==> src/rtl/csr_pkg.sv <==
// rtl/csr_pkg.sv - shared op/state enums and read-only range for the CSR arbiter
package csr_pkg;

  typedef enum logic [1:0] {
    OP_RW   = 2'd0,
    OP_RS   = 2'd1,
    OP_RC   = 2'd2,
    OP_RSVD = 2'd3
  } csr_op_e;

  typedef enum logic [1:0] {
    S_IDLE,
    S_READ,
    S_WRITE,
    S_RESP
  } state_e;

  localparam logic [11:0] RO_BASE = 12'hC00;
  localparam logic [11:0] RO_LAST = 12'hCFF;

  function automatic logic in_ro_range(input logic [31:0] addr);
    return (addr >= {20'd0, RO_BASE}) && (addr <= {20'd0, RO_LAST});
  endfunction

endpackage

==> src/rtl/csr_rmw_alu.sv <==
// rtl/csr_rmw_alu.sv - combinational read-modify-write for RW/RS/RC CSR ops
module csr_rmw_alu import csr_pkg::*; #(
  parameter int DATA_WIDTH = 32
) (
  input  logic [1:0]            op,
  input  logic [DATA_WIDTH-1:0] old,
  input  logic [DATA_WIDTH-1:0] wdata,
  output logic [DATA_WIDTH-1:0] new_data,
  output logic                  write_en
);

  // Set/clear with an all-zero mask is a pure read and must not touch the CSR
  always_comb begin
    new_data = old;
    write_en = 1'b0;
    case (csr_op_e'(op))
      OP_RW: begin
        new_data = wdata;
        write_en = 1'b1;
      end
      OP_RS: begin
        new_data = old | wdata;
        write_en = |wdata;
      end
      OP_RC: begin
        new_data = old & ~wdata;
        write_en = |wdata;
      end
      default: begin
        new_data = old;
        write_en = 1'b0;
      end
    endcase
  end

endmodule

==> src/rtl/csr_arbiter.sv <==
// rtl/csr_arbiter.sv - two-requester round-robin arbiter sequencing CSR read-modify-write
module csr_arbiter import csr_pkg::*; #(
  parameter int DATA_WIDTH = 32,
  parameter int ADDR_WIDTH = 12
) (
  input  logic                    clk,
  input  logic                    rst,
  input  logic [1:0]              req_valid,
  output logic [1:0]              req_ready,
  input  logic [3:0]              req_op,
  input  logic [2*ADDR_WIDTH-1:0] req_addr,
  input  logic [2*DATA_WIDTH-1:0] req_wdata,
  input  logic                    flush,
  output logic [1:0]              rsp_valid,
  output logic                    rsp_err,
  output logic [DATA_WIDTH-1:0]   rsp_rdata,
  output logic [ADDR_WIDTH-1:0]   csr_addr,
  output logic                    csr_rd_en,
  input  logic [DATA_WIDTH-1:0]   csr_rdata,
  output logic                    csr_wr_en,
  output logic [DATA_WIDTH-1:0]   csr_wdata,
  output logic                    busy
);

  state_e                state_q, state_d;
  csr_op_e               op_q;
  logic                  last_grant_q, owner_q, err_q;
  logic [ADDR_WIDTH-1:0] addr_q;
  logic [DATA_WIDTH-1:0] wdata_q, old_q;
  logic                  gnt, hs, err_now, alu_we;
  logic [DATA_WIDTH-1:0] alu_new;

  csr_rmw_alu #(.DATA_WIDTH(DATA_WIDTH)) u_alu (
    .op       (op_q),
    .old      (csr_rdata),
    .wdata    (wdata_q),
    .new_data (alu_new),
    .write_en (alu_we)
  );

  // Read-only range only faults when the op would actually modify the CSR
  assign err_now = (op_q == OP_RSVD) || (in_ro_range(32'(addr_q)) && alu_we);

  always_comb begin
    case (req_valid)
      2'b01:   gnt = 1'b0;
      2'b10:   gnt = 1'b1;
      2'b11:   gnt = ~last_grant_q;
      default: gnt = 1'b0;
    endcase
  end

  assign hs = (state_q == S_IDLE) && !rst && req_valid[gnt];

  always_ff @(posedge clk or posedge rst) begin
    if (rst) begin
      state_q      <= S_IDLE;
      last_grant_q <= 1'b1;
      owner_q      <= 1'b0;
      op_q         <= OP_RW;
      addr_q       <= '0;
      wdata_q      <= '0;
      old_q        <= '0;
      err_q        <= 1'b0;
    end else begin
      state_q <= state_d;
      if (hs) begin
        owner_q      <= gnt;
        last_grant_q <= gnt;
        op_q         <= csr_op_e'(gnt ? req_op[3:2] : req_op[1:0]);
        addr_q       <= gnt ? req_addr[2*ADDR_WIDTH-1:ADDR_WIDTH] : req_addr[ADDR_WIDTH-1:0];
        wdata_q      <= gnt ? req_wdata[2*DATA_WIDTH-1:DATA_WIDTH] : req_wdata[DATA_WIDTH-1:0];
      end
      if (state_q == S_WRITE) begin
        old_q <= csr_rdata;
        err_q <= err_now;
      end
    end
  end

  always_comb begin
    state_d   = state_q;
    req_ready = 2'b00;
    rsp_valid = 2'b00;
    rsp_err   = 1'b0;
    rsp_rdata = '0;
    csr_addr  = '0;
    csr_rd_en = 1'b0;
    csr_wr_en = 1'b0;
    csr_wdata = '0;
    case (state_q)
      S_IDLE: begin
        if (hs) begin
          req_ready[gnt] = 1'b1;
          state_d        = S_READ;
        end
      end
      S_READ: begin
        csr_rd_en = 1'b1;
        csr_addr  = addr_q;
        // Only the pipeline's own transactions are cancelled, and only before any side effect
        state_d   = (flush && !owner_q) ? S_IDLE : S_WRITE;
      end
      S_WRITE: begin
        csr_addr  = addr_q;
        csr_wr_en = alu_we && !err_now;
        csr_wdata = csr_wr_en ? alu_new : '0;
        state_d   = S_RESP;
      end
      S_RESP: begin
        rsp_valid[owner_q] = 1'b1;
        rsp_rdata          = old_q;
        rsp_err            = err_q;
        state_d            = S_IDLE;
      end
      default: state_d = S_IDLE;
    endcase
  end

  assign busy = (state_q != S_IDLE);

endmodule
==> config.mk <==
export PLATFORM = asap7
export DESIGN_NAME = csr_arbiter
export DESIGN_NICKNAME = d
export VERILOG_FILES = /design/src/rtl/csr_pkg.sv /design/src/rtl/csr_rmw_alu.sv /design/src/rtl/csr_arbiter.sv
export SDC_FILE = /design/constraint.sdc
export NUM_CORES = 1
export LEC_CHECK = 0
export BUFFER_PORTS_ARGS = -buffer_cell BUFx2_ASAP7_75t_R
export CAP_MARGIN = 20
export CORE_AREA = 1 1 11.7 16.1
export CORNER = TC
export CTS_CLUSTER_DIAMETER = 50
export CTS_CLUSTER_SIZE = 28
export DETAILED_ROUTE_END_ITERATION = 7
export DIE_AREA = 0 0 12.7 17.1
export MAX_ROUTING_LAYER = M5
export PLACE_DENSITY_LB_ADDON = 0.12
export SLEW_MARGIN = 30
export SYNTH_ARGS = -nofsm -noshare
export SYNTH_HDL_FRONTEND = slang
export SYNTH_SLANG_ARGS = --single-unit
==> constraint.sdc <==
# times in ps, capacitances in fF
create_clock -name clk -period 460 [get_ports clk]
set_clock_uncertainty 20 [all_clocks]
set_input_delay 23 -clock clk [delete_from_list [all_inputs] [get_ports clk]]
set_output_delay 23 -clock clk [all_outputs]
set_load 0.5 [all_outputs]
==> parameters.txt, run 1 <==
Parameter                              Value

Setup path
  Worst Path Arrival ... 382 ps
  Max incr delay on CP ... just under 100 ps
  Worst setup path class ... flop to primary output
  Worst-path maximum fanout ... 21
  Master of the slowest instance on the critical path ... DFFASRHQNx1_ASAP7_75t_R
  Required @ worst endpoint ... 417 ps
  Cells traversed along the worst timing path ... INVx1 > BUFx3 > AO21x1 > AO22x1 > AND3x1 > BUFx2
  Element type at the critical path start ... flop
  Type of destination of the critical path ... primary output

Routing
  Average vias per placed instance ... around 6.3
  Mean routed wirelength per cell ... around 1.9 µm
  Post-Route WL ... around 2.3 mm
  Post-DRT Antenna Nets ... 0
  TritonRoute pass-1 iters ... 4
  Detailed-route DRC error count ... 0
  Vias post-DR ... around 7500
  Starting DRT DRC Count ... 142

Placement
  Final estimated routing congestion in global placement ... between 0.6 and 0.7
  Placed Instances ... 843
  IO buf count ... ~210
  Detailed placement HPWL ... roughly 1.5 mm
  Placed instance area ... between 80 and 90 µm²
  Pre-CTS setup slack ... ~110 ps

Synth
  Biggest area consumer among synthesized cells ... DFFASRHQNx1_ASAP7_75t_R
  Leading post-synthesis cells by cell area ... DFFASRHQNx1_ASAP7_75t_R, AO222x2_ASAP7_75t_R, NOR2x1_ASAP7_75t_R, AO22x1_ASAP7_75t_R, OA21x2_ASAP7_75t_R
  Netlist area before placement ... 69.6 µm²
  Fraction of the yosys area taken by sequential cells ... 0.452
  Top_reg_cell synth ... DFFASRHQNx1_ASAP7_75t_R
  Most numerous cell types in the synthesized netlist ... DFFASRHQNx1_ASAP7_75t_R, NOR2x1_ASAP7_75t_R, INVx1_ASAP7_75t_R
  Library cells used by synthesis ... 24
  Async S/R FF share, synth ... 1.00
  Yosys Warn Count ... 1
  Synthesized instance count ... 472
  Mean Syn Cell Area ... between 0.1 and 0.15 µm²
  Post-synthesis sequential element count ... 83
  Top-count cell post-synth ... DFFASRHQNx1_ASAP7_75t_R
  Area share of the leading cell type in the synthesized netlist ... 0.452

STA
  Worst Hold Margin ... roughly 5 ps
  Post-route setup slack ... roughly 35 ps
  Final min period ... about 420 ps
  Timing-limited maximum frequency ... roughly 2.4 GHz
  RSZ-0062 raised after global routing ... false
  Max-slew headroom at the worst pin ... 0.347
  Final worst-path cycle share ... 0.924
  Slew of the pin with the lowest slew margin ... 209 ps
  Number of hold violations in the final report ... 0
  Final setup vio count ... 0
  Sum of negative setup slack ... 0 ps
  Max-slew violations ... 0

Finish
  Final Non-Filler Cells ... between 1000 and 1500
  Post-route standard cell area excluding fillers ... 115 µm²
  Final core area utilization ... 0.728
  Area added between synthesis and finish ... 65.4%
  Final Net Count ... 1207
  Proportion of layout cells with a drive suffix above 1 ... 0.613
  Count of antenna diodes in the layout ... 0
  Number of fill cells in the layout ... just under 800

Clocking
  Post-cts gate resize count ... 0
  Total clock buffers created by CTS ... 9
  # H-tree levels ... 3
  Clock tree from TritonCTS ... built
  Library cell used as clock root buffer ... BUFx4_ASAP7_75t_R
  Clock latency on the worst-skew pair ... 65 ps
  Number of clock sinks seen by CTS ... just over 80
  Worst-case clock buffer depth ... 2
  CTS clock-pin slew for the worst setup and hold paths ... between 20 and 30 ps

GRT
  All-layer global routing usage ... 0.150
  Wire length of the first global-routing pass ... 3.24 mm
  Number of global-route vias before repair ... 6614
  Pin count of the biggest net entering global routing ... 56
  Global-route congestion overflow total ... 0

Power and ir drop
  Leakage power ... 84.0 nW
  Total power ... roughly 1.4 mW
  Maximum vdd ir drop ... roughly 5700 µV
  Power density normalized to cell area ... approximately 12000 nW/µm²

Floorplan
  Horizontal extent of the die ... roughly 13 µm
  Effective utilization at floorplan ... 0.440
  Number of ports placed on the die boundary ... 213
  Height of the die ... 17.1 µm
  Site row count ... between 50 and 60
  Placeable core area ... around 160 µm²
  Die Outline Area ... 217 µm²

Run status
  Result of the run ... finished, final reports clean

Hold path
  Hold Crit Class ... input port to asynchronous set/reset pin

Job
  Maximum Capacitance Violations ... 0
[cell type report]
type / count / area [µm²] / area share
clock inverters: 3 / 0.262 / 0.00228
clock buffers: 12 / 1.37 / 0.0119
flip-flops and latches: 83 / 31.5 / 0.273
well taps: 110 / 3.21 / 0.0279
repair buffers: 557 / 40.8 / 0.355
multi-input cells: 293 / 32.0 / 0.278
tie cells: 83 / 3.63 / 0.0316
inverters: 51 / 2.27 / 0.0198
[metal layers]
metal	GRT usage	wire length (µm)
M7	-	0
M3	0.249	1200
M6	-	0
M5	0.0420	106
M2	0.235	729
M4	0.0327	238
[kinds of logic after synthesis]
kind of cell    synth area share
buf+inv                   0.0868
compound gates             0.275
simple gates               0.186
flops                      0.452
other cells             0.000629
[critical path: cells and delay by family (launching register included)]
kind	cells	cell delay [ps]
AO/OA/AOI/OAI	2	51
buffers and inverters	3	138
flip-flops	1	98
AND/OR/NAND/NOR	1	25
[cells in the final DEF (no fill, tap or decap)]
cell                     count
AND2x2_ASAP7_75t_R           5
AND3x1_ASAP7_75t_R          33
AND4x1_ASAP7_75t_R          10
AO21x1_ASAP7_75t_R          35
AO222x2_ASAP7_75t_R         46
AO22x1_ASAP7_75t_R          32
AOI221x1_ASAP7_75t_R         1
BUFx10_ASAP7_75t_R           1
BUFx2_ASAP7_75t_R          547
BUFx3_ASAP7_75t_R           10
BUFx4_ASAP7_75t_R            9
BUFx6f_ASAP7_75t_R           1
BUFx8_ASAP7_75t_R            1
DFFASRHQNx1_ASAP7_75t_R     83
INVx1_ASAP7_75t_R           49
INVx2_ASAP7_75t_R            1
INVx3_ASAP7_75t_R            2
INVx4_ASAP7_75t_R            1
INVx5_ASAP7_75t_R            1
NAND2x1_ASAP7_75t_R         39
NAND2x2_ASAP7_75t_R          1
NAND3x1_ASAP7_75t_R          1
NOR2x1_ASAP7_75t_R          51
OA211x2_ASAP7_75t_R          1
OA21x2_ASAP7_75t_R          34
OR2x2_ASAP7_75t_R            1
OR3x2_ASAP7_75t_R            1
OR4x1_ASAP7_75t_R            2
TIEHIx1_ASAP7_75t_R         83
[worst paths after layout]
kind | start | endpoint | slack (ps) | cells after the start
min reg2reg | err_q | err_q | 52 | 1
max reg2reg | state_q[0] | wdata_q[10] | 110 | 6
min in group clk | csr_rdata[13] | old_q[13] | 9 | 5
min | rst | last_grant_q | 5 | 6
max in group asynchronous | rst | old_q[5] | 299 | 7
max | op_q[1] | csr_wdata[28] | 35 | 6
[what timing repair did]
item                                   4_1_cts  5_1_grt
hold buffers                               173      161
endpoints found under the hold margin      107       47
setup buffers                                0        0
[sequential cells by signal, summed over array words and instances (netlist names)]
register / flops
old_q: 32
wdata_q: 32
addr_q: 12
op_q: 2
state_q: 2
err_q: 1
last_grant_q: 1
owner_q: 1
[power by group]
group	switching [mW]	total, mW	internal (mW)
sequential	0.0985	0.467	0.369
clock	0.0745	0.131	0.0570
combinational	0.349	0.830	0.481
(Power assumes the default switching activity.)
==> inputs of run 2 (changes only) <==
clock period = 390 ps   (was 460 ps; I/O delays follow)
==> parameters.txt, run 2 (synthesis gave the netlist of run 1 again) <==
Parameter                              Value

Setup path
  Crit path from ... op_q[1]
  Worst Path Arrival ... about 340 ps
  Reg2Reg Depth ... 6
  Max incr delay on CP ... roughly 75 ps
  Register-to-register setup slack ... 50 ps
  Crit Reg-Reg Startpoint ... state_q[0]
  Worst setup path class ... flop to primary output
  Element type at the critical path start ... flop
  Cells traversed along the worst timing path ... INVx1 > BUFx6f > AO21x1 > AO22x1 > AND3x1 > BUFx2
  Master of the slowest instance on the critical path ... DFFASRHQNx1_ASAP7_75t_R
  Type of destination of the critical path ... primary output
  Critical Path Sink ... csr_wdata[29]
  Capturing point of the worst reg2reg path ... wdata_q[12]
  Worst-path maximum fanout ... 20
  Required @ worst endpoint ... around 350 ps

Routing
  Routed wl M3 ... about 1.2 mm
  Vias post-DR ... around 7500
  Sum of M4 wire segment lengths after detailed routing ... ~220 µm
  M2 Routed Length ... roughly 750 µm
  Post-DRT Antenna Nets ... 0
  Post-Route WL ... 2.32 mm
  Mean routed wirelength per cell ... about 1.9 µm
  Detailed-route DRC error count ... 0
  TritonRoute pass-1 iters ... 4
  Starting DRT DRC Count ... about 240
  Average vias per placed instance ... approximately 6.3

STA
  Max-slew headroom at the worst pin ... 0.550
  Max-slew violations ... 0
  Timing-limited maximum frequency ... 2.64 GHz
  Final setup vio count ... 0
  Slew of the pin with the lowest slew margin ... approximately 140 ps
  Number of hold violations in the final report ... 0
  Final worst-path cycle share ... 0.971
  Post-route setup slack ... 11.2 ps
  Sum of negative setup slack ... 0 ps
  Final min period ... roughly 380 ps

Finish
  Most frequent cells in the layout ... BUFx2_ASAP7_75t_R, DFFASRHQNx1_ASAP7_75t_R, TIEHIx1_ASAP7_75t_R, NOR2x1_ASAP7_75t_R, INVx1_ASAP7_75t_R
  FF/Latch Area ... around 31 µm²
  Count of antenna diodes in the layout ... 0
  Proportion of layout cells with a drive suffix above 1 ... 0.615
  Final Net Count ... between 1000 and 1500
  Commonest non-fill, non-tap cell in the layout ... BUFx2_ASAP7_75t_R
  Final Non-Filler Cells ... between 1000 and 1500
  Post-route standard cell area excluding fillers ... 116 µm²
  Area added between synthesis and finish ... 66.6%
  Number of fill cells in the layout ... 770
  Area taken by multi-input logic gates ... around 32 µm²
  Largest registers in the final layout ... old_q (32), wdata_q (32), addr_q (12)

Placement
  Placed instance area ... approximately 90 µm²
  Final estimated routing congestion in global placement ... roughly 0.63
  Pre-CTS setup slack ... 61.6 ps
  Detailed placement HPWL ... 1.50 mm
  IO buf count ... about 210
  Placed Instances ... 846

Power and ir drop
  Leakage power ... around 86 nW
  Power density normalized to cell area ... roughly 15000 nW/µm²
  Maximum vdd ir drop ... about 6000 µV

Clocking
  # H-tree levels ... 3
  Clock latency on the worst-skew pair ... about 65 ps
  Worst-case clock buffer depth ... 2
  Number of clock sinks seen by CTS ... 83
  Total clock buffers created by CTS ... 9
  CTS clock-pin slew for the worst setup and hold paths ... 31 ps
  Clock tree from TritonCTS ... built
  Library cell used as clock root buffer ... BUFx4_ASAP7_75t_R

GRT
  Number of global-route vias before repair ... around 6700
  All-layer global routing usage ... 0.154
  Global-route congestion overflow total ... 0
  Wire length of the first global-routing pass ... ~3.3 mm
  Pin count of the biggest net entering global routing ... between 80 and 90

Floorplan
  Effective utilization at floorplan ... 0.440
  Site row count ... 55
  Placeable core area ... ~160 µm²
  Horizontal extent of the die ... ~13 µm
  Number of ports placed on the die boundary ... 213
  Die Outline Area ... 217 µm²
  Height of the die ... 17.1 µm

Hold path
  Hold Crit Class ... input port to flop

Job
  Maximum Capacitance Violations ... 0

Run status
  Result of the run ... finished, final reports clean
## run 2: critical path: cells and delay by family, from the launching register on
family                 cells  cell delay [ps]
AOI/OAI and AO/OA          2               46
buffers and inverters      3              124
DFF                        1               75
and+or+nand+nor            1               25
## run 2: per-layer routing
layer  part of all wire  vias to the layer above  global-route usage
M5                0.051                        0              0.0455
M4                0.095                      126              0.0420
M3                 0.53                      553               0.256
M7                    0                        -                   -
M1                    -                     2845                   -
M6                    0                        0                   -
M2                 0.32                     3953               0.231
## run 2: metrics by stage
stage / util / hold WS, ps / power, mW
after floorplan: - / 10.2 / 1.16
after global placement: 0.567 / 27.9 / 1.33
after detailed placement: 0.567 / 28.2 / 1.34
after CTS: 0.659 / -43.0 / 1.63
after global routing: 0.733 / -0.00323 / 1.77
final: 0.733 / 1.93 / 1.71
## run 2: worst min path at each step
stage | slack (ps) | endpoint | from | cells after the start
floorplan | 10 | old_q[0] | csr_rdata[0] | 1
global placement | 28 | old_q[16] | csr_rdata[16] | 2
detailed placement | 28 | old_q[16] | csr_rdata[16] | 2
CTS | -43 | wdata_q[31] | req_wdata[63] | 2
global route | -0.003 | old_q[4] | csr_rdata[4] | 5
finish | 2 | old_q[12] | csr_rdata[12] | 5
## run 2: power by group
part	internal (mW)	total (mW)	leakage, nW	switching [mW]
Clock	0.0714	0.165	2.22	0.0941
Combinational	0.572	0.993	68.7	0.420
Sequential	0.435	0.549	14.7	0.114
## run 2: final cells by class
class / instances / area share
multi-input cells: 295 / 0.278
inverters: 51 / 0.0196
well taps: 110 / 0.0277
clock inverters: 4 / 0.00327
flip-flops and latches: 83 / 0.272
tie cells: 83 / 0.0313
clock buffers: 12 / 0.0121
repair buffers: 558 / 0.356
## run 2: what timing repair did
item                       in CTS  in global routing
hold buffers                  174                157
resized for setup               1                  2
pin swaps                       1                  2
setup buffers                   0                  1
hold endpoints to repair      162                131
gates cloned                    1                  1
setup endpoints to repair      22                 20
==> inputs of run 3 (changes only) <==
RECOVER_POWER = 100   (was unset)
==> parameters.txt, run 3 (synthesis gave the netlist of run 1 again) <==
Parameter                              Value

Setup path
  Crit Reg-Reg Startpoint ... state_q[1]
  Crit path from ... wdata_q[26]
  Worst setup path class ... flop to primary output
  Type of destination of the critical path ... primary output
  Element type at the critical path start ... flop
  Master of the slowest instance on the critical path ... DFFASRHQNx1_ASAP7_75t_R
  Worst-path maximum fanout ... 21
  Cells traversed along the worst timing path ... AND4x2 > NAND2x1 > OR4x2 > BUFx12f > AND2x2 > BUFx2
  Worst Path Arrival ... approximately 340 ps
  Required @ worst endpoint ... around 350 ps
  Max incr delay on CP ... ~70 ps

Routing
  Starting DRT DRC Count ... 249
  TritonRoute pass-1 iters ... 4
  Post-DRT Antenna Nets ... 0
  M2 Routed Length ... between 700 and 800 µm
  Routed wl M3 ... approximately 1.2 mm
  Detailed-route DRC error count ... 0
  Post-Route WL ... between 2 and 2.5 mm
  Mean routed wirelength per cell ... between 1.5 and 2 µm
  Sum of M4 wire segment lengths after detailed routing ... about 230 µm
  Average vias per placed instance ... between 6 and 7
  Vias post-DR ... around 7500

Clocking
  # H-tree levels ... 3
  Number of clock sinks seen by CTS ... a little over 80
  Clock latency on the worst-skew pair ... ~66 ps
  Library cell used as clock root buffer ... BUFx4_ASAP7_75t_R
  Total clock buffers created by CTS ... 9
  CTS clock-pin slew for the worst setup and hold paths ... about 30 ps
  Clock tree from TritonCTS ... built
  Worst-case clock buffer depth ... 2

Run status
  Result of the run ... finished with violations
  Failing checks ... max-slew violations

STA
  Sum of negative setup slack ... 0 ps
  Post-route setup slack ... 9.62 ps
  Max-slew headroom at the worst pin ... -0.215
  Timing-limited maximum frequency ... roughly 2.6 GHz
  Max-slew violations ... 84
  Slew of the pin with the lowest slew margin ... slightly below 400 ps
  Final min period ... ~380 ps
  Final setup vio count ... 0
  Number of hold violations in the final report ... 0
  Worst Hold Margin ... slightly above 3 ps
  Final worst-path cycle share ... 0.975

Placement
  Final estimated routing congestion in global placement ... roughly 0.63
  IO buf count ... about 210
  Pre-CTS setup slack ... ~60 ps
  Detailed placement HPWL ... 1.50 mm

Finish
  Largest registers in the final layout ... old_q (32), wdata_q (32), addr_q (12)
  Most frequent cells in the layout ... BUFx2_ASAP7_75t_R, DFFASRHQNx1_ASAP7_75t_R, TIEHIx1_ASAP7_75t_R, INVx1_ASAP7_75t_R, NOR2x1_ASAP7_75t_R
  Commonest non-fill, non-tap cell in the layout ... BUFx2_ASAP7_75t_R
  Proportion of layout cells with a drive suffix above 1 ... 0.613
  Final Net Count ... 1210
  Area added between synthesis and finish ... 66.2%
  Count of antenna diodes in the layout ... 0
  Number of fill cells in the layout ... 775

Hold path
  Hold Crit Class ... input port to flop
  Hold Crit Start ... csr_rdata[12]

GRT
  Wire length of the first global-routing pass ... about 3.3 mm
  All-layer global routing usage ... 0.154
  Pin count of the biggest net entering global routing ... 84
  Number of global-route vias before repair ... 6741
  Global-route congestion overflow total ... 0

Floorplan
  Number of ports placed on the die boundary ... approximately 210
  Height of the die ... 17.1 µm
  Die Outline Area ... 217 µm²
  Site row count ... 55
  Effective utilization at floorplan ... 0.440
  Placeable core area ... between 150 and 200 µm²
  Horizontal extent of the die ... 12.7 µm

Job
  Maximum Capacitance Violations ... 0

Power and ir drop
  Maximum vdd ir drop ... 5850 µV
  Power density normalized to cell area ... about 15000 nW/µm²
  Total power ... roughly 1.7 mW
  Leakage power ... 85.0 nW
-- run 3: where the power goes --
| part | internal [mW] | switching [mW] | leakage, nW |
|---|---|---|---|
| registers | 0.435 | 0.114 | 14.7 |
| logic | 0.571 | 0.421 | 68.1 |
| clock network | 0.0714 | 0.0941 | 2.22 |
-- run 3: final timing paths --
check	endpoint	slack, ps	cells past startpoint
setup / recovery	csr_wr_en	10	6
hold / removal	old_q[12]	3	5
setup reg to reg	old_q[18]	48	5
hold reg to reg	err_q	49	1
max in group asynchronous	last_grant_q	144	5
min in group asynchronous	addr_q[0]	75	5
-- run 3: critical path: cells and delay by family (launching register included) --
family	cells	cell delay (ps)
buffers and inverters	2	50
and+or+nand+nor	4	146
DFF	1	70
-- run 3: metrics by stage --
| step | cell area [µm²] | util | instances |
|---|---|---|---|
| after global placement | 89.5 | 0.567 | 846 |
| after CTS | 104 | 0.659 | 1037 |
| after detailed placement | 89.5 | 0.567 | 846 |
| final | 116 | 0.732 | 1196 |
| after floorplan | 73.2 | - | 554 |
| after global routing | 116 | 0.732 | 1196 |
-- run 3: what timing repair did --
item,in CTS,in global routing
endpoints found under the setup margin,22,20
hold buffers,174,157
hold endpoints to repair,162,131
pin swaps,1,2
setup buffers,0,1
resized for setup,1,2
gates cloned,1,1
-- run 3: metal layers --
metal  GRT usage  vias to the layer above  share of wire
M6             -                        0              0
M4        0.0420                      130          0.098
M5        0.0455                        0          0.051
M1             -                     2845              -
M7             -                        -              0
M2         0.231                     3963           0.32
M3         0.256                      545           0.53
-- run 3: cell type report --
| class | instances | area [µm²] | area share |
|---|---|---|---|
| Timing Repair Buffer | 558 | 41.0 | 0.355 |
| Sequential cell | 83 | 31.5 | 0.272 |
| Clock buffer | 12 | 1.40 | 0.0121 |
| Clock inverter | 4 | 0.379 | 0.00328 |
| Tap cell | 110 | 3.21 | 0.0277 |
| Inverter | 51 | 2.23 | 0.0193 |
| Tie cell | 83 | 3.63 | 0.0314 |
| Multi-Input combinational cell | 295 | 32.3 | 0.279 |
